**config.mk**
```make
export PLATFORM = ihp-sg13g2
export DESIGN_NAME = uninasoc_plic_ctrl
export DESIGN_NICKNAME = d
export VERILOG_FILES = /design/src/rtl/uninasoc_pkg.sv /design/src/rtl/uninasoc_plic_gateway.sv /design/src/rtl/uninasoc_plic_ctrl.sv
export SDC_FILE = /design/constraint.sdc
export NUM_CORES = 1
export LEC_CHECK = 0
export BUFFER_PORTS_ARGS = -buffer_cell sg13g2_buf_2
export CAP_MARGIN = 30
export CORE_MARGIN = 20
export CORE_UTILIZATION = 60
export DETAILED_ROUTE_END_ITERATION = 10
export PLACE_DENSITY_LB_ADDON = 0.05
export REMOVE_ABC_BUFFERS = 1
export SLEW_MARGIN = 20
export SYNTH_ARGS = -nofsm -noshare
export SYNTH_HDL_FRONTEND = slang
export SYNTH_SLANG_ARGS = --single-unit
export TNS_END_PERCENT = 100
```
**constraint.sdc**
```tcl
create_clock -name clock_i -period 4.8 [get_ports clock_i]
set_input_delay 0.48 -clock clock_i [delete_from_list [all_inputs] [get_ports clock_i]]
set_output_delay 0.48 -clock clock_i [all_outputs]
set_load 0.01 [all_outputs]
```
**src/rtl/uninasoc_pkg.sv**
```systemverilog
// Shared SoC constants for the PLIC: sizes, interrupt line numbers and
// register offsets used by the controller and by software-facing code.
package uninasoc_pkg;

  localparam int unsigned PLIC_NUM_SRC    = 32;
  localparam int unsigned PLIC_PRIO_WIDTH = 3;

  // Interrupt line numbers; each one is the bit index into irq_src_i
  localparam int unsigned PLIC_RESERVED_INTERRUPT = 0;
  localparam int unsigned PLIC_GPIO_INTERRUPT     = 1;
  localparam int unsigned PLIC_TIM0_INTERRUPT     = 2;
  localparam int unsigned PLIC_TIM1_INTERRUPT     = 3;
  localparam int unsigned PLIC_UART_INTERRUPT     = 4;

  localparam logic [7:0] PLIC_PRIORITY_OFFSET  = 8'h00;
  localparam logic [7:0] PLIC_PENDING_OFFSET   = 8'h80;
  localparam logic [7:0] PLIC_ENABLE_OFFSET    = 8'h84;
  localparam logic [7:0] PLIC_EDGE_OFFSET      = 8'h88;
  localparam logic [7:0] PLIC_THRESHOLD_OFFSET = 8'h8C;
  localparam logic [7:0] PLIC_CLAIM_OFFSET     = 8'h90;

  typedef logic [$clog2(PLIC_NUM_SRC)-1:0] plic_id_t;
  typedef logic [PLIC_PRIO_WIDTH-1:0]      plic_prio_t;

endpackage

```
**src/rtl/uninasoc_plic_gateway.sv**
```systemverilog
// Per-source interrupt gateway: edge/level detection, pending latch and
// in-flight tracking between claim and complete.
module uninasoc_plic_gateway
  import uninasoc_pkg::*;
(
  input  logic clock_i,
  input  logic reset_ni,
  input  logic src_i,
  input  logic edge_i,
  input  logic claim_i,
  input  logic complete_i,
  output logic pending_o,
  output logic inflight_o
);

  logic src_q;
  logic pending_q, pending_d;
  logic inflight_q, inflight_d;
  logic set_s;

  // Trigger detection; a level source is gated off in its own claim cycle
  always_comb begin
    if (edge_i) begin
      set_s = src_i & ~src_q;
    end else begin
      set_s = src_i & ~inflight_q & ~claim_i;
    end
  end

  // Pending/in-flight next state; a new trigger beats a claim clear
  always_comb begin
    if (set_s) begin
      pending_d = 1'b1;
    end else if (claim_i) begin
      pending_d = 1'b0;
    end else begin
      pending_d = pending_q;
    end
    if (claim_i) begin
      inflight_d = 1'b1;
    end else if (complete_i) begin
      inflight_d = 1'b0;
    end else begin
      inflight_d = inflight_q;
    end
  end

  // Gateway state registers
  always_ff @(posedge clock_i or negedge reset_ni) begin
    if (!reset_ni) begin
      src_q      <= 1'b0;
      pending_q  <= 1'b0;
      inflight_q <= 1'b0;
    end else begin
      src_q      <= src_i;
      pending_q  <= pending_d;
      inflight_q <= inflight_d;
    end
  end

  assign pending_o  = pending_q;
  assign inflight_o = inflight_q;

endmodule

```
**src/rtl/uninasoc_plic_ctrl.sv**
```systemverilog
// Compact PLIC: per-source gateways, registered priority arbiter, and a
// single-cycle register port with claim/complete handshake.
module uninasoc_plic_ctrl
  import uninasoc_pkg::*;
#(
  parameter int unsigned NUM_SRC    = PLIC_NUM_SRC,
  parameter int unsigned PRIO_WIDTH = PLIC_PRIO_WIDTH
) (
  input  logic               clock_i,
  input  logic               reset_ni,
  input  logic [NUM_SRC-1:0] irq_src_i,
  input  logic               reg_req_i,
  input  logic               reg_we_i,
  input  logic [7:0]         reg_addr_i,
  input  logic [31:0]        reg_wdata_i,
  output logic [31:0]        reg_rdata_o,
  output logic               reg_ack_o,
  output logic               irq_o
);

  localparam int unsigned ID_W = $clog2(NUM_SRC);
  localparam logic [NUM_SRC-1:0] SRC_MASK = {{(NUM_SRC-1){1'b1}}, 1'b0};
  localparam logic [NUM_SRC-1:0] ONE_HOT0 = {{(NUM_SRC-1){1'b0}}, 1'b1};
  localparam logic [31:0] PRIO_IMPL = (NUM_SRC >= 32) ? 32'hFFFF_FFFF
                                                      : ((32'd1 << NUM_SRC) - 32'd1);

  logic [NUM_SRC-1:0]    pending_s, inflight_s, eligible_s;
  logic [NUM_SRC-1:0]    claim_sel_s, complete_sel_s;
  logic [NUM_SRC-1:0]    enable_q, enable_d, edge_q, edge_d;
  logic [PRIO_WIDTH-1:0] prio_q [NUM_SRC];
  logic [PRIO_WIDTH-1:0] prio_d [NUM_SRC];
  logic [PRIO_WIDTH-1:0] threshold_q, threshold_d;
  logic [ID_W-1:0]       best_id_q, best_id_d;
  logic [PRIO_WIDTH-1:0] best_prio_q, best_prio_d;
  logic                  irq_q, irq_d, ack_q;
  logic [31:0]           rdata_q, rdata_d;
  logic [7:0]            word_addr_s;
  logic [4:0]            prio_idx_s;
  logic                  wr_s, rd_s, prio_hit_s, claim_fire_s, complete_fire_s;
  logic                  unused_s;

  assign unused_s = ^{reg_addr_i[1:0], irq_src_i[0], claim_sel_s[0],
                      complete_sel_s[0], edge_q[0]};

  // Access decode
  always_comb begin
    word_addr_s = {reg_addr_i[7:2], 2'b00};
    prio_idx_s  = reg_addr_i[6:2];
    wr_s        = reg_req_i & reg_we_i;
    rd_s        = reg_req_i & ~reg_we_i;
    prio_hit_s  = ~reg_addr_i[7] & PRIO_IMPL[prio_idx_s];
  end

  for (genvar n = 1; n < NUM_SRC; n++) begin : g_gw
    uninasoc_plic_gateway u_gateway (
      .clock_i    (clock_i),
      .reset_ni   (reset_ni),
      .src_i      (irq_src_i[n]),
      .edge_i     (edge_q[n]),
      .claim_i    (claim_sel_s[n]),
      .complete_i (complete_sel_s[n]),
      .pending_o  (pending_s[n]),
      .inflight_o (inflight_s[n])
    );
  end
  assign pending_s[0]  = 1'b0;
  assign inflight_s[0] = 1'b0;

  // Claim takes the registered winner; complete only accepts a valid in-flight ID
  always_comb begin
    claim_fire_s    = rd_s && (word_addr_s == PLIC_CLAIM_OFFSET) && (best_prio_q != '0);
    complete_fire_s = wr_s && (word_addr_s == PLIC_CLAIM_OFFSET) &&
                      (reg_wdata_i != 32'd0) && (reg_wdata_i < NUM_SRC) &&
                      inflight_s[reg_wdata_i[ID_W-1:0]];
    claim_sel_s     = claim_fire_s ? (ONE_HOT0 << best_id_q) : '0;
    complete_sel_s  = complete_fire_s ? (ONE_HOT0 << reg_wdata_i[ID_W-1:0]) : '0;
  end

  // Arbiter: strict '>' while scanning upwards keeps ties on the lowest ID
  always_comb begin
    best_id_d   = '0;
    best_prio_d = '0;
    eligible_s  = '0;
    for (int unsigned n = 1; n < NUM_SRC; n++) begin
      eligible_s[n] = pending_s[n] & enable_q[n] & ~inflight_s[n] & (prio_q[n] != '0);
      best_id_d     = (eligible_s[n] && (prio_q[n] > best_prio_d)) ? ID_W'(n) : best_id_d;
      best_prio_d   = (eligible_s[n] && (prio_q[n] > best_prio_d)) ? prio_q[n] : best_prio_d;
    end
    irq_d = (best_prio_d > threshold_q);
  end

  // Read data mux
  always_comb begin
    rdata_d = 32'd0;
    if (rd_s) begin
      if (prio_hit_s) begin
        rdata_d = 32'(prio_q[prio_idx_s]);
      end else begin
        case (word_addr_s)
          PLIC_PENDING_OFFSET:   rdata_d = 32'(pending_s);
          PLIC_ENABLE_OFFSET:    rdata_d = 32'(enable_q);
          PLIC_EDGE_OFFSET:      rdata_d = 32'(edge_q);
          PLIC_THRESHOLD_OFFSET: rdata_d = 32'(threshold_q);
          PLIC_CLAIM_OFFSET:     rdata_d = 32'(best_id_q);
          default:               rdata_d = 32'd0;
        endcase
      end
    end else begin
      rdata_d = 32'd0;
    end
  end

  // Configuration writes; bit 0 / PRIORITY[0] stay hardwired to zero
  always_comb begin
    enable_d    = enable_q;
    edge_d      = edge_q;
    threshold_d = threshold_q;
    prio_d      = prio_q;
    if (wr_s) begin
      if (prio_hit_s) begin
        if (prio_idx_s != 5'd0) begin
          prio_d[prio_idx_s] = reg_wdata_i[PRIO_WIDTH-1:0];
        end else begin
          prio_d = prio_q;
        end
      end else begin
        case (word_addr_s)
          PLIC_ENABLE_OFFSET:    enable_d    = reg_wdata_i[NUM_SRC-1:0] & SRC_MASK;
          PLIC_EDGE_OFFSET:      edge_d      = reg_wdata_i[NUM_SRC-1:0] & SRC_MASK;
          PLIC_THRESHOLD_OFFSET: threshold_d = reg_wdata_i[PRIO_WIDTH-1:0];
          default:               threshold_d = threshold_q;
        endcase
      end
    end else begin
      threshold_d = threshold_q;
    end
  end

  // Controller registers
  always_ff @(posedge clock_i or negedge reset_ni) begin
    if (!reset_ni) begin
      enable_q    <= '0;
      edge_q      <= '0;
      threshold_q <= '0;
      best_id_q   <= '0;
      best_prio_q <= '0;
      irq_q       <= 1'b0;
      ack_q       <= 1'b0;
      rdata_q     <= 32'd0;
      for (int i = 0; i < int'(NUM_SRC); i++) begin
        prio_q[i] <= '0;
      end
    end else begin
      enable_q    <= enable_d;
      edge_q      <= edge_d;
      threshold_q <= threshold_d;
      best_id_q   <= best_id_d;
      best_prio_q <= best_prio_d;
      irq_q       <= irq_d;
      ack_q       <= reg_req_i;
      rdata_q     <= rdata_d;
      for (int i = 0; i < int'(NUM_SRC); i++) begin
        prio_q[i] <= prio_d[i];
      end
    end
  end

  assign reg_rdata_o = rdata_q;
  assign reg_ack_o   = ack_q;
  assign irq_o       = irq_q;

endmodule
```
## Word-level counts from Yosys, hierarchy flattened

Memories as Yosys holds them, arrays and structs flattened.
Index checks and enable logic that the tools add are counted.

| storage, ports and cells | value |
|---|---|
| bits of input ports | 76 |
| flip-flop bits (word level) | 296 |
| memories kept | 1 |
| output and inout port bits | 34 |
| ROM bits | 32 |

Memories:

| name | words | width | rd ports | clocked after Yosys merged registers in | wr ports | line | RTL |
|---|---|---|---|---|---|---|---|
| (no name shown) | 32 | 1 | 1 | 0 | 0 | uninasoc_plic_ctrl.sv:51 | `prio_hit_s = ~reg_addr_i[7] & PRIO_IMPL[prio_idx_s];` |

| cells by class | value |
|---|---|
| muxes and demuxes | 231 |
| magnitude comparators | 37 |
| reductions and logical operators | 138 |
| shifts and indexed selects | 2 |
| equality and inequality tests | 5 |
| bitwise gates (word level) | 286 |

Operators with widths:

| cell | count |
|---|---|
| $and A1 B1 Y1 | 189 |
| $pmux W32 S5 | 1 |
| $mux W1 | 158 |
| $mux W32 | 4 |
| $reduce_bool A2 Y1 | 62 |
| $mux W3 | 38 |
| $bwmux W96 | 1 |
| $not A1 Y1 | 96 |
| $reduce_bool A3 Y1 | 32 |
| $gt A3 B3 Y1 | 31 |
| $mux W5 | 16 |
| $shl A1 B5 Y32 const A | 2 |
| $logic_and A1 B1 Y1 | 38 |
| $lt A32 B6 Y1 const B | 1 |
| $mux W4 | 8 |
| $reduce_bool A32 Y1 | 1 |
| $eq A6 B6 Y1 const B | 5 |
| $bmux W3 S5 | 1 |
| $demux W3 S5 | 1 |
| $lt A5 B6 Y1 const B | 2 |
| $reduce_and A3 Y1 | 4 |
| $ge A6 B6 Y1 const B | 1 |
| $lt A6 B1 Y1 const B | 1 |
| $not A5 Y6 | 1 |
| 4 further kinds | 5 |

## Longest topological paths before layout

Gate-level depths: netlist of the first run.

| logic depth | value |
|---|---|
| word-level depth | 96 |
| mapped depth | 35 |
| mapped depth without buffers | 22 |

## Hierarchy

Synthesis of the first run repeated with hierarchy kept, for this count alone.

| unflattened totals | value |
|---|---|
| cell total of the unflattened synthesis | 2408 |
| area, all modules | 35915.2 um^2 |

Modules (own cells, without submodules):

| module | area each (um^2) | instances | cells an instance |
|---|---|---|---|
| uninasoc_plic_ctrl | 29278.1 | 1 | 2098 |
| uninasoc_plic_gateway | 214.1 | 31 | 10 |

## Least setup slack after synthesis of the first run

No wires, ideal clock.

| timing | value |
|---|---|
| path kind | register to register |
| start point | reg prio_q[83] in the netlist's numbering |
| end point | reg best_id_q[3] |
| setup time | 0.124 ns |
| period minus slack after synthesis | 3.594 ns |
| slack | 1.206 ns |
| path buffers | 11 |
| cell stages (with the launch flop) | 34 |
| arrival time | 3.470 ns |
| data required time | 4.676 ns |
| cells stage by stage | dfrbpq_1 > buf_8 > nor2b_2 > a22oi_1 > buf_8 > nand4_1 > buf_4 > buf_16 > or4_1 > buf_2 > a21o_1 > nor3_1 > nor2_1 > nor2b_2 > a221oi_1 > buf_2 > a221oi_1 > buf_4 > a221oi_1 > or2_1 > buf_2 > a221oi_1 > buf_1 > o21ai_1 > buf_2 > a21oi_1 > a21oi_1 > buf_2 > o21ai_1 > a21oi_1 > o21ai_1 > o21ai_1 > nand2b_2 > or4_1 |

| on the way | value |
|---|---|
| word-level cells in the longest chain between the ends | 85 |
| elaborated cells on any way between the ends | 109 |

RTL lines:

| item | line | RTL |
|---|---|---|
| from (decl) | uninasoc_plic_ctrl.sv:30 | `logic [PRIO_WIDTH-1:0] prio_q [NUM_SRC];` |
| from (signal, indexed assignment) | uninasoc_plic_ctrl.sv:163 | `prio_q[i] <= prio_d[i];` |
| parallel branches: the longest is 3 deep, another holds $gt A3 B3 Y1 | -- |  |
| $mux W3 (*) | uninasoc_plic_ctrl.sv:87 | `best_prio_d = (eligible_s[n] && (prio_q[n] > best_prio_d)) ? prio_q[n] : best_prio_d;` |
| $gt A3 B3 Y1 | uninasoc_plic_ctrl.sv:87 |  |
| $logic_and A1 B1 Y1 | uninasoc_plic_ctrl.sv:87 |  |
| $mux W3 (*) | uninasoc_plic_ctrl.sv:87 |  |
| $gt A3 B3 Y1 | uninasoc_plic_ctrl.sv:87 |  |
| $logic_and A1 B1 Y1 | uninasoc_plic_ctrl.sv:87 |  |
| $mux W3 (*) | uninasoc_plic_ctrl.sv:87 |  |
| (+68 left out) | -- |  |
| $mux W3 | uninasoc_plic_ctrl.sv:87 |  |
| $gt A3 B3 Y1 | uninasoc_plic_ctrl.sv:86, uninasoc_plic_ctrl.sv:87 |  |
| $logic_and A1 B1 Y1 | uninasoc_plic_ctrl.sv:86, uninasoc_plic_ctrl.sv:87 |  |
| $mux W3 | uninasoc_plic_ctrl.sv:87 |  |
| $gt A3 B3 Y1 | uninasoc_plic_ctrl.sv:86 | `best_id_d = (eligible_s[n] && (prio_q[n] > best_prio_d)) ? ID_W'(n) : best_id_d;` |
| $logic_and A1 B1 Y1 | uninasoc_plic_ctrl.sv:86 |  |
| $mux W5 (*) | uninasoc_plic_ctrl.sv:86 |  |
| net best_id_d[3] | uninasoc_plic_ctrl.sv:33 | `logic [ID_W-1:0] best_id_q, best_id_d;` |
| to (signal assigned) | uninasoc_plic_ctrl.sv:157 | `best_id_q <= best_id_d;` |
| to (decl) | uninasoc_plic_ctrl.sv:33 |  |

Mark *: on every way through the listed nets, which the timed path passes.
A chain may end at the register's enable or synchronous reset.

## Worst setup path after layout of the first run

| timing | value |
|---|---|
| start point | reg prio_q[50] in the netlist's numbering |
| end point | reg best_id_q[4] |

| on the way | value |
|---|---|
| word-level cells in the longest chain between the ends | 52 |
| elaborated cells on any way between the ends | 68 |

RTL lines:

| item | line |
|---|---|
| parallel branches: the longest is 3 deep, another holds $gt A3 B3 Y1 | -- |
| $mux W3 (*) | uninasoc_plic_ctrl.sv:87 |
| $gt A3 B3 Y1 | uninasoc_plic_ctrl.sv:86, uninasoc_plic_ctrl.sv:87 |
| $logic_and A1 B1 Y1 | uninasoc_plic_ctrl.sv:86, uninasoc_plic_ctrl.sv:87 |
| $mux W3 | uninasoc_plic_ctrl.sv:87 |
| $gt A3 B3 Y1 | uninasoc_plic_ctrl.sv:86, uninasoc_plic_ctrl.sv:87 |
| $logic_and A1 B1 Y1 | uninasoc_plic_ctrl.sv:86, uninasoc_plic_ctrl.sv:87 |
| $mux W3 | uninasoc_plic_ctrl.sv:87 |
| (+35 left out) | -- |
| $mux W3 | uninasoc_plic_ctrl.sv:87 |
| $gt A3 B3 Y1 | uninasoc_plic_ctrl.sv:86, uninasoc_plic_ctrl.sv:87 |
| $logic_and A1 B1 Y1 | uninasoc_plic_ctrl.sv:86, uninasoc_plic_ctrl.sv:87 |
| $mux W3 | uninasoc_plic_ctrl.sv:87 |
| $gt A3 B3 Y1 | uninasoc_plic_ctrl.sv:86 |
| $logic_and A1 B1 Y1 | uninasoc_plic_ctrl.sv:86 |
| $mux W5 (*) | uninasoc_plic_ctrl.sv:86 |
| net best_id_d[4] | uninasoc_plic_ctrl.sv:33 |

Marked as above.

==> impl_metrics.csv, run 1 <==
group,metric,value,unit
drt,wl_per_cell,35.1,um
worst_setup_path,start_kind,"flip-flop",
timing,post-route-period-util,95.4,%
power,p_switching,2.04,mW
timing,fmax,0.218,GHz
synth,ys_ff_latch,293,
floorplan,die_h,288,um
global_route,first_global_vias,18378,
synth,synth_area_leaders,"dfrbpq_1, o21ai_1, mux2_1",
timing,setup_viol,0,
worst_hold_path,holdPathEnd,"g_gw[29].u_gateway.src_q$_DFF_PN0_",
drt,metal2_length,42.0,mm
drt,metal4_length,7.03,mm
placed_design,post-dp-hpwl,74.1,mm
synth,ys_seq_area_share,39.0,%
synth,synth_most_common_cell,"o21ai_1",
drt,drt_iter0_drc,1532,
power,switching_share,26.9,%
floorplan,coreArea,0.0598,mm2
power,ir_drop,5.23,mV
global_route,antenna_found_initial,0,
worst_setup_path,rr_startpoint,"prio_q[50]$_DFFE_PN0P_",
synth,synth_area_per_cell,14.4,um2
floorplan,floorplan.tapcells,0,
clocking,cts-root-buf,"buf_8",
worst_setup_path,crit_type,"flip-flop to flip-flop",
clocking,postCtsHoldBufs,0,
power,p_leak,1540,nW
clocking,clock_sinks,293,
synth,synth_compound_area_share,16.9,%
worst_setup_path,endpoint_kind,"flip-flop",
worst_setup_path,reg2regPathDepth,27,
timing,drv_fanout,0,
synth,yosysWarnings,1,
power,power_density,196,mW/mm2
timing,finalMaxSlewViolations,0,
floorplan,start_util,61.6,%
synth,dominantRegCellSynth,"dfrbpq_1",
power,p_clk_share,27.7,%
clocking,cts_buffers,46,
power,pwr-share-seq,47.6,%
placed_design,placedCellCount,2547,
drt,wl_metal3,42.6,mm
global_route,track_usage,14.3,%
worst_setup_path,r2r_end,"best_id_q[4]$_DFF_PN0_",
global_route,grt_max_degree,9,
timing,worst_slew_pin_slew,0.892,ns
power,intPower,5.54,mW
synth,synth-simple-area-share,25.4,%
drt,drt_wl_total,91.9,mm
timing,whs,0.264,ns
floorplan,num_rows,64,
synth,synthXorXnorAreaFrac,0.0394,%
drt,remaining_drc_errors,0,
clocking,clock_latency,0.32,ns
synth,muxShareOfSynthArea,9.10,%
floorplan,dieArea,0.0828,mm2
placed_design,port_buffers,106,
final_layout,diodes,0,
synth,syn_area,0.0368,mm2
global_route,grt_pass1_wl,135,mm
worst_setup_path,slowest_delay,0.32,ns
power,p_comb_share,24.7,%
power,power.total,7.58,mW
final_layout,stdcell_count,2619,
drt,vias,19229,
timing,fin_crit,4.58,ns
placed_design,place.gp.congestion,0.570,
worst_setup_path,cp_max_fo,7,
timing,fin_setup_tns,0,ns
worst_setup_path,cp.required,5.00,ns
timing,hold_viol,0,
global_route,grt-ovfl-total,0,
synth,synth_cells,2554,
synth,synth_cell_types,38,
worst_hold_path,hold_class,"primary input to flip-flop",
synth,synth_comb_area_leader,"simple AND/OR/NAND/NOR gates",
worst_hold_path,hold_start,"irq_src_i[29]",
floorplan,die_x,288,um
timing,fin_worst_skew,0.00871,ns
drt,ant_nets,0,
placed_design,dp_slack,0.186,ns
clocking,cts_tree,"done",
outcome,status,"finished clean",
synth,yosys-top-cells-count,"o21ai_1, dfrbpq_1, nand2_1, buf_1, nor2_1",
worst_setup_path,r2r_slack,0.22,ns
synth,yosys.area.top_type,"dfrbpq_1",
worst_setup_path,crit_slowest_cell,"a221oi_1",
final_layout,num-nets-final,2693,
floorplan,ioPinCount,110,
drt,drt_first_pass_iters,5,
clocking,h-tree-depth,3,
worst_setup_path,arrival,4.78,ns
worst_hold_path,whs_path_depth,1,
clocking,path_clk_slew,0.03,ns
synth,synth.top_cell.area_share,39.0,%
flow_run,cap_violations,0,
final_layout,area.growth.synth_to_final,5.16,%
timing,maxSlewHeadroom,64.4,%
clocking,clock_path_buffers,3,
drt,vias_per_cell,7.34,
timing,layout_setup_ws,0.221,ns
final_layout,layout-drive-gt1-share,7.75,%
## through the flow
step | util (%) | instance area, um2
finish | 64.8 | 38700
global placement | 61.0 | 36500
CTS | 64.4 | 38500
floorplan | - | 34000
detailed placement | 61.0 | 36500
global route | 64.8 | 38700
## flip-flops by register name, indices dropped and copies added, names as in the netlist
| register | cells |
|---|---|
| prio_q | 93 |
| reg_rdata_o | 32 |
| edge_q | 31 |
| enable_q | 31 |
| g_gw.u_gateway.inflight_o | 31 |
| g_gw.u_gateway.pending_o | 31 |
| g_gw.u_gateway.src_q | 31 |
| best_id_q | 5 |
| best_prio_q | 3 |
| threshold_q | 3 |
| irq_o | 1 |
| reg_ack_o | 1 |
## area by class of cell
type,instances,area (um2)
clock buffers,50,2050
fillers,3006,21100
inverters,133,724
multi-input cells,1812,18900
flip-flops and latches,293,14400
repair buffers,331,2670
## power by group through the flow
stage	clock, mW	sequential, mW	combinational [mW]
2_1_floorplan	0	3.58	1.18
5_1_grt	2.18	3.63	2.03
4_1_cts	2.10	3.61	1.78
6_report	2.10	3.61	1.87
3_5_place_dp	0	3.63	1.77
3_3_place_gp	0	3.63	1.73
## worst max-delay path, delay by kind of cell (launching register included)
family,cells,cell delay [ns]
DFF,1,0.26
AOI/OAI and AO/OA,11,2.08
and+or+nand+nor,11,1.53
buffers and inverters,5,0.60
## cell usage in the layout (no fill, tap or decap), types with 7 or more instances in the layout
cell and count:
nor3_1 87, a221oi_1 58, inv_1 133, and2_1 89, a21o_1 47, nor2_1 198
nor3_2 7, a22oi_1 73, nand2b_1 66, buf_2 121, mux4_1 38, nand4_1 39
and4_1 10, or3_1 14, buf_8 12, nand3b_1 35, a21oi_1 108, buf_1 206
nand3_1 59, or2_1 37, or4_1 11, and3_1 21, dfrbpq_1 293, nor2b_1 88
buf_16 40, o21ai_1 325, nor4_1 24, nand2_1 251, mux2_1 105
## worst max-delay path by stage
stage,to,start,slack (ns),cells after the start
3_5_place_dp,best_id_q[4]$_DFF_PN0_,prio_q[80]$_DFFE_PN0P_,0.19,23
3_3_place_gp,best_id_q[4]$_DFF_PN0_,g_gw[2].u_gateway.inflight_o$_DFFE_PN0P_,0.28,24
2_1_floorplan,irq_o$_DFF_PN0_,enable_q[1]$_DFFE_PN0P_,0.33,22
5_1_grt,best_id_q[4]$_DFF_PN0_,prio_q[50]$_DFFE_PN0P_,-0.02,27
6_report,best_id_q[4]$_DFF_PN0_,prio_q[50]$_DFFE_PN0P_,0.22,27
4_1_cts,best_id_q[4]$_DFF_PN0_,prio_q[80]$_DFFE_PN0P_,0.16,23
## timing repair
action,in CTS,in global routing
setup buffers,0,22
gates resized for setup,0,1
endpoints found under the setup margin,0,6
## kinds of logic (layout without fill, tap and decap cells)
kind of cell | Yosys count | count (layout)
DFF | 293 | 293
buffers and inverters | 449 | 514
AOI/OAI and AO/OA | 615 | 615
and+or+nand+nor | 1053 | 1053
xor gates and xnor gates | 1 | 1
muxes | 143 | 143
## metal layers
layer,track usage [%],part of all wire [%]
Metal2,33.3,46
Metal3,23.9,46
Metal4,0.747,7.7
Metal5,0.143,0.35
Power figures use the tool's default switching activity.
==> run 2: changes to the inputs <==
==> constraint.sdc (replaced) <==
create_clock -name clock_i -period 5.53 [get_ports clock_i]
set_input_delay 0.553 -clock clock_i [delete_from_list [all_inputs] [get_ports clock_i]]
set_output_delay 0.553 -clock clock_i [all_outputs]
set_load 0.01 [all_outputs]
==> run 2 against run 1 <==
  * Core utilization down 0.92 points
  * Die area did not move
  * Power down 14%
  * Register-to-register slack gained 0.34 ns
  * Global-route usage decreased by 0.21 points
  * Worst setup slack improved by 0.34 ns
  * Worst hold slack better by 0.053 ns
  * Largest cell class unchanged
  * First-iteration DRC count shrank 4.6%
  * Clock power is 13% lower
  * Flip-flop and latch count unchanged
  * Sequential power is 13% lower
  * Critical endpoint unchanged
  * Routed wire length fell by 1.7%
==> impl_metrics.csv, run 2 (synthesized netlist as in run 1, its figures left out) <==
group,metric,value,unit
outcome,status,"finished clean",
timing,rsz0062_at_grt,"no",
final_layout,num-nets-final,2627,
drt,vias_per_cell,7.47,
power,p_switching,1.75,mW
worst_hold_path,hold_class,"flip-flop to flip-flop",
clocking,postCtsHoldBufs,0,
clocking,clock_latency,0.32,ns
drt,drt_first_pass_iters,5,
worst_setup_path,cp.buffers_inverters,3,
clocking,cts-root-buf,"buf_8",
worst_setup_path,arrival,5.15,ns
power,pwr-share-seq,48.1,%
drt,wl_per_cell,35.4,um
worst_setup_path,crit_slowest_cell,"nor4_2",
final_layout,diodes,0,
floorplan,die_h,288,um
floorplan,floorplan.tapcells,0,
final_layout,top_register,"prio_q",
final_layout,layout_commonest_cell,"o21ai_1",
global_route,grt-ovfl-total,0,
final_layout,fill_cells,3114,
clocking,postCtsResizedCells,0,
worst_setup_path,endpoint_kind,"flip-flop",
clocking,path_clk_slew,0.03,ns
global_route,antenna_found_initial,0,
placed_design,post-dp-hpwl,73.3,mm
drt,drt_iter0_drc,1462,
drt,metal4_length,6.25,mm
timing,finalMaxSlewViolations,0,
clocking,h-tree-depth,3,
power,ir_drop,4.58,mV
clocking,clock_sinks,293,
power,p_leak,1560,nW
final_layout,area.growth.synth_to_final,3.67,%
timing,fin_crit,4.97,ns
flow_run,cap_violations,0,
power,power_density,171,mW/mm2
timing,fin_setup_tns,0,ns
power,switching_share,26.9,%
final_layout,final_core_util,63.9,%
timing,post-route-period-util,89.8,%
timing,worst_slew_pin_slew,0.706,ns
worst_setup_path,crit_top_cell,"o21ai_1",
clocking,cts_tree,"done",
clocking,cts_buffers,46,
worst_setup_path,start_kind,"flip-flop",
floorplan,start_util,61.6,%
drt,wl_metal3,41.9,mm
drt,vias,19071,
timing,fmax,0.201,GHz
timing,drv_fanout,0,
final_layout,largest_reg_flops,93,
timing,maxSlewHeadroom,71.8,%
worst_setup_path,path_delay_family,"simple AND/OR/NAND/NOR gates",
drt,metal2_length,41.9,mm
global_route,grt_pass1_wl,134,mm
floorplan,coreArea,0.0598,mm2
timing,hold_viol,0,
worst_setup_path,cp.required,5.71,ns
floorplan,num_rows,64,
drt,drt_wl_total,90.3,mm
power,p_clk_share,28.0,%
placed_design,port_buffers,106,
global_route,grt_max_degree,9,
global_route,first_global_vias,18273,
floorplan,die_x,288,um
final_layout,layout_common_cells,"o21ai_1, dfrbpq_1, nand2_1, nor2_1, buf_1",
drt,remaining_drc_errors,0,
worst_setup_path,slowest_delay,0.40,ns
final_layout,layout-drive-gt1-share,7.21,%
timing,setup_viol,0,
power,p_comb_share,23.9,%
placed_design,place.gp.congestion,0.563,
timing,fin_worst_skew,0.0166,ns
drt,ant_nets,0,
floorplan,ioPinCount,110,
clocking,cts_setup_buffers,0,
worst_setup_path,cp_max_fo,8,
power,intPower,4.77,mW
global_route,track_usage,14.1,%
worst_setup_path,crit_type,"flip-flop to flip-flop",
floorplan,dieArea,0.0828,mm2
clocking,clock_path_buffers,3,
[run 2: path summary, 6_finish.rpt]
| kind | end | slack [ns] | cells past startpoint | start |
|---|---|---|---|---|
| worst max-delay path | best_id_q[4]$_DFF_PN0_ | 0.56 | 25 | prio_q[74]$_DFFE_PN0P_ |
| worst min-delay path | g_gw[26].u_gateway.pending_o$_DFFE_PN0P_ | 0.32 | 2 | g_gw[26].u_gateway.pending_o$_DFFE_PN0P_ |
| worst max register to register | best_id_q[4]$_DFF_PN0_ | 0.56 | 25 | prio_q[74]$_DFFE_PN0P_ |
| worst min register to register | g_gw[26].u_gateway.pending_o$_DFFE_PN0P_ | 0.32 | 2 | g_gw[26].u_gateway.pending_o$_DFFE_PN0P_ |
| max in group asynchronous | g_gw[14].u_gateway.src_q$_DFF_PN0_ | 3.50 | 7 | reset_ni |
| min in group asynchronous | irq_o$_DFF_PN0_ | 0.70 | 2 | reset_ni |
[run 2: final cells by class]
class	count	area [um2]	share of cell area, %
Clock buffer	50	2050	5.37
Inverter	133	724	1.90
Multi-Input combinational cell	1812	18900	49.6
Sequential cell	293	14400	37.6
Timing Repair Buffer	265	2120	5.56
[run 2: worst min-delay path, cell delays in order (launching register included)]
cell      delay (ns)
dfrbpq_1        0.17
inv_1           0.05
o21ai_1         0.06
[run 2: metal layers]
| layer | track usage, % | up-vias | part of all wire, % |
|---|---|---|---|
| Metal5 | 0.0924 | - | 0.37 |
| Metal3 | 23.4 | 934 | 46 |
| Metal2 | 33.0 | 9078 | 46 |
| Metal4 | 0.788 | 17 | 6.9 |
| Metal1 | - | 9042 | - |
[run 2: power groups by stage]
| stage | registers (mW) | logic (mW) | clock network, mW |
|---|---|---|---|
| floorplan | 3.11 | 1.03 | 0 |
| global placement | 3.15 | 1.47 | 0 |
| detailed placement | 3.15 | 1.50 | 0 |
| CTS | 3.13 | 1.51 | 1.82 |
| global route | 3.15 | 1.69 | 1.90 |
| finish | 3.14 | 1.56 | 1.83 |
[run 2: stage by stage]
stage	power (mW)	cells	instance area [um2]	hold slack, ns	setup slack [ns]
after detailed placement	4.65	2500	36100	0.305	0.448
final	6.52	2553	38200	0.316	0.562
after floorplan	4.14	2238	34000	0.288	1.06
after CTS	6.46	2550	38200	0.303	0.387
after global placement	4.62	2500	36100	0.305	0.531
after global routing	6.74	2553	38200	0.292	0.213
==> run 3: changes to the inputs <==
--- a/config.mk
+++ b/config.mk
@@ -7,6 +7,7 @@
 export LEC_CHECK = 0
 export BUFFER_PORTS_ARGS = -buffer_cell sg13g2_buf_2
 export CAP_MARGIN = 30
+export CORE_ASPECT_RATIO = 1.25
 export CORE_MARGIN = 20
 export CORE_UTILIZATION = 60
 export DETAILED_ROUTE_END_ITERATION = 10
==> run 3 against run 2 <==
  * Combinational power about the same
  * Worst hold slack improved by 0.0013 ns
  * Die area up 0.15%
  * Clock power barely moved
  * Fmax is 2.2% lower
  * Non-clock buffer count decreased by 3
  * Sequential power about the same
  * Cell count is 0.12% lower
  * Count of clock-buffer cells in the layout unchanged
  * Flip-flop and latch count did not move
  * Critical path type unchanged
  * Critical endpoint is now best_id_q[3]$_DFF_PN0_
  * Largest power group unchanged
==> impl_metrics.csv, run 3 (synthesized netlist as in run 1, its figures left out) <==
group,metric,value,unit
timing,hold_viol,0,
final_layout,diodes,0,
drt,vias,19366,
global_route,first_global_vias,17896,
timing,maxSlewHeadroom,70.0,%
timing,fin_setup_tns,0,ns
floorplan,ioPinCount,110,
drt,drt_first_pass_iters,5,
worst_setup_path,r2r_slack,0.45,ns
clocking,postCtsHoldBufs,0,
power,p_switching,1.75,mW
global_route,track_usage,14.1,%
drt,remaining_drc_errors,0,
drt,drt_wl_total,92.2,mm
clocking,clock_sinks,293,
drt,ant_nets,0,
worst_setup_path,cp.required,5.72,ns
power,power_density,171,mW/mm2
placed_design,placedCellCount,2500,
final_layout,num-nets-final,2624,
floorplan,start_util,61.2,%
outcome,status,"finished clean",
final_layout,stdcell_count,2550,
clocking,cts_setup_buffers,0,
worst_setup_path,arrival,5.27,ns
clocking,clock_path_buffers,3,
timing,rsz0062_at_grt,"no",
power,switching_share,26.9,%
timing,fin_crit,5.08,ns
clocking,postCtsResizedCells,0,
flow_run,cap_violations,0,
timing,setup_viol,0,
floorplan,coreArea,0.0602,mm2
drt,metal4_length,9.96,mm
final_layout,area.growth.synth_to_final,3.60,%
final_layout,layout-drive-gt1-share,7.18,%
power,ir_drop,2.17,mV
timing,drv_fanout,0,
global_route,grt-ovfl-total,0,
clocking,cts_tree,"done",
final_layout,largest_reg_flops,93,
drt,metal2_length,44.4,mm
global_route,grt_pass1_wl,134,mm
timing,whs,0.318,ns
worst_setup_path,crit_type,"flip-flop to flip-flop",
clocking,h-tree-depth,3,
floorplan,num_rows,72,
worst_setup_path,start_kind,"flip-flop",
placed_design,post-dp-hpwl,73.9,mm
global_route,grt_max_degree,9,
power,intPower,4.76,mW
clocking,cts-root-buf,"buf_8",
power,p_comb_share,23.7,%
timing,post-route-period-util,91.8,%
drt,wl_metal3,37.6,mm
clocking,path_clk_slew,0.03,ns
final_layout,top_register,"prio_q",
timing,finalMaxSlewViolations,0,
placed_design,port_buffers,106,
clocking,clock_latency,0.32,ns
clocking,cts_buffers,46,
placed_design,place.gp.congestion,0.550,
worst_hold_path,hold_class,"flip-flop to flip-flop",
global_route,grt.busiest_layer,"Metal2",
worst_setup_path,endpoint_kind,"flip-flop",
global_route,grt_use_metal2,36.0,%
floorplan,floorplan.tapcells,0,
final_layout,layout_common_cells,"o21ai_1, dfrbpq_1, nand2_1, nor2_1, buf_1",
power,pwr-share-seq,48.1,%
power,p_clk_share,28.2,%
global_route,grtUsagemetal4,1.81,%
floorplan,die_x,262,um
drt,vias_per_cell,7.59,
final_layout,fill_cells,3074,
floorplan,dieArea,0.0830,mm2
timing,fin_worst_skew,0.0202,ns
final_layout,layout_commonest_cell,"o21ai_1",
timing,worst_slew_pin_slew,0.752,ns
power,p_leak,1600,nW
global_route,antenna_found_initial,0,
timing,fmax,0.197,GHz
floorplan,die_h,317,um
worst_setup_path,cp_max_fo,7,
drt,wl_per_cell,36.2,um
drt,drt_iter0_drc,1706,
global_route,grtUsagemetal3,20.3,%
-- run 3: changes by cell type in the layout (fill, tap and decap cells not counted) --
cell	before	now
buf_1	158	156
buf_4	1	0
-- run 3: per-layer routing --
layer | part of all wire, % | up-vias
Metal5 | 0.25 | -
Metal4 | 11 | 34
Metal3 | 41 | 1125
Metal2 | 48 | 9174
Metal1 | - | 9033
-- run 3: final timing paths --
check                                                         startpoint                                        to  depth (start not counted)
worst min-delay path            g_gw[29].u_gateway.pending_o$_DFFE_PN0P_  g_gw[29].u_gateway.pending_o$_DFFE_PN0P_                          2
max in group asynchronous                                       reset_ni                 reg_rdata_o[14]$_DFF_PN0_                          6
worst max-delay path                             enable_q[1]$_DFFE_PN0P_                    best_id_q[3]$_DFF_PN0_                         24
min in group asynchronous                                       reset_ni                    edge_q[27]$_DFFE_PN0P_                          1
worst max register to register                   enable_q[1]$_DFFE_PN0P_                    best_id_q[3]$_DFF_PN0_                         24
worst min register to register  g_gw[29].u_gateway.pending_o$_DFFE_PN0P_  g_gw[29].u_gateway.pending_o$_DFFE_PN0P_                          2
-- run 3: power groups by stage --
stage	clock network (mW)	registers, mW	logic [mW]
after CTS	1.83	3.13	1.51
after global placement	0	3.15	1.47
after floorplan	0	3.11	1.03
final	1.83	3.13	1.55
after detailed placement	0	3.15	1.50
after global routing	1.91	3.15	1.68
-- run 3: layout make-up --
type                            instances  area [um2]  share of cell area, %
Multi-Input combinational cell       1812       18900                   49.6
Sequential cell                       293       14400                   37.6
Timing Repair Buffer                  262        2090                   5.49
Clock buffer                           50        2050                   5.37
Inverter                              133         724                   1.90
-- run 3: stage by stage --
| stage | power, mW | utilization [%] | worst slack, ns | instance area (um2) |
|---|---|---|---|---|
| floorplan | 4.14 | - | 1.06 | 34000 |
| global placement | 4.62 | 60.0 | 0.640 | 36100 |
| detailed placement | 4.65 | 60.0 | 0.586 | 36100 |
| CTS | 6.47 | 63.4 | 0.551 | 38200 |
| global route | 6.74 | 63.4 | 0.0874 | 38200 |
| finish | 6.51 | 63.4 | 0.452 | 38200 |
-- run 3: worst max-delay path: stages, from the launching register on --
cell and delay, ns:
dfrbpq_1 0.25, and2_1 0.12, a22oi_1 0.22, buf_1 0.19, buf_1 0.17, nand4_1 0.16
and4_2 0.16, nor3_1 0.18, o21ai_1 0.30, o21ai_1 0.17, nand4_1 0.34, a221oi_1 0.40
a221oi_1 0.21, a221oi_1 0.27, nor2_1 0.08, a221oi_1 0.21, nand2_1 0.09, nand4_1 0.08
nand4_1 0.22, a221oi_1 0.33, nor4_1 0.12, o21ai_1 0.11, o21ai_1 0.17, nand2b_2 0.17
or4_1 0.21
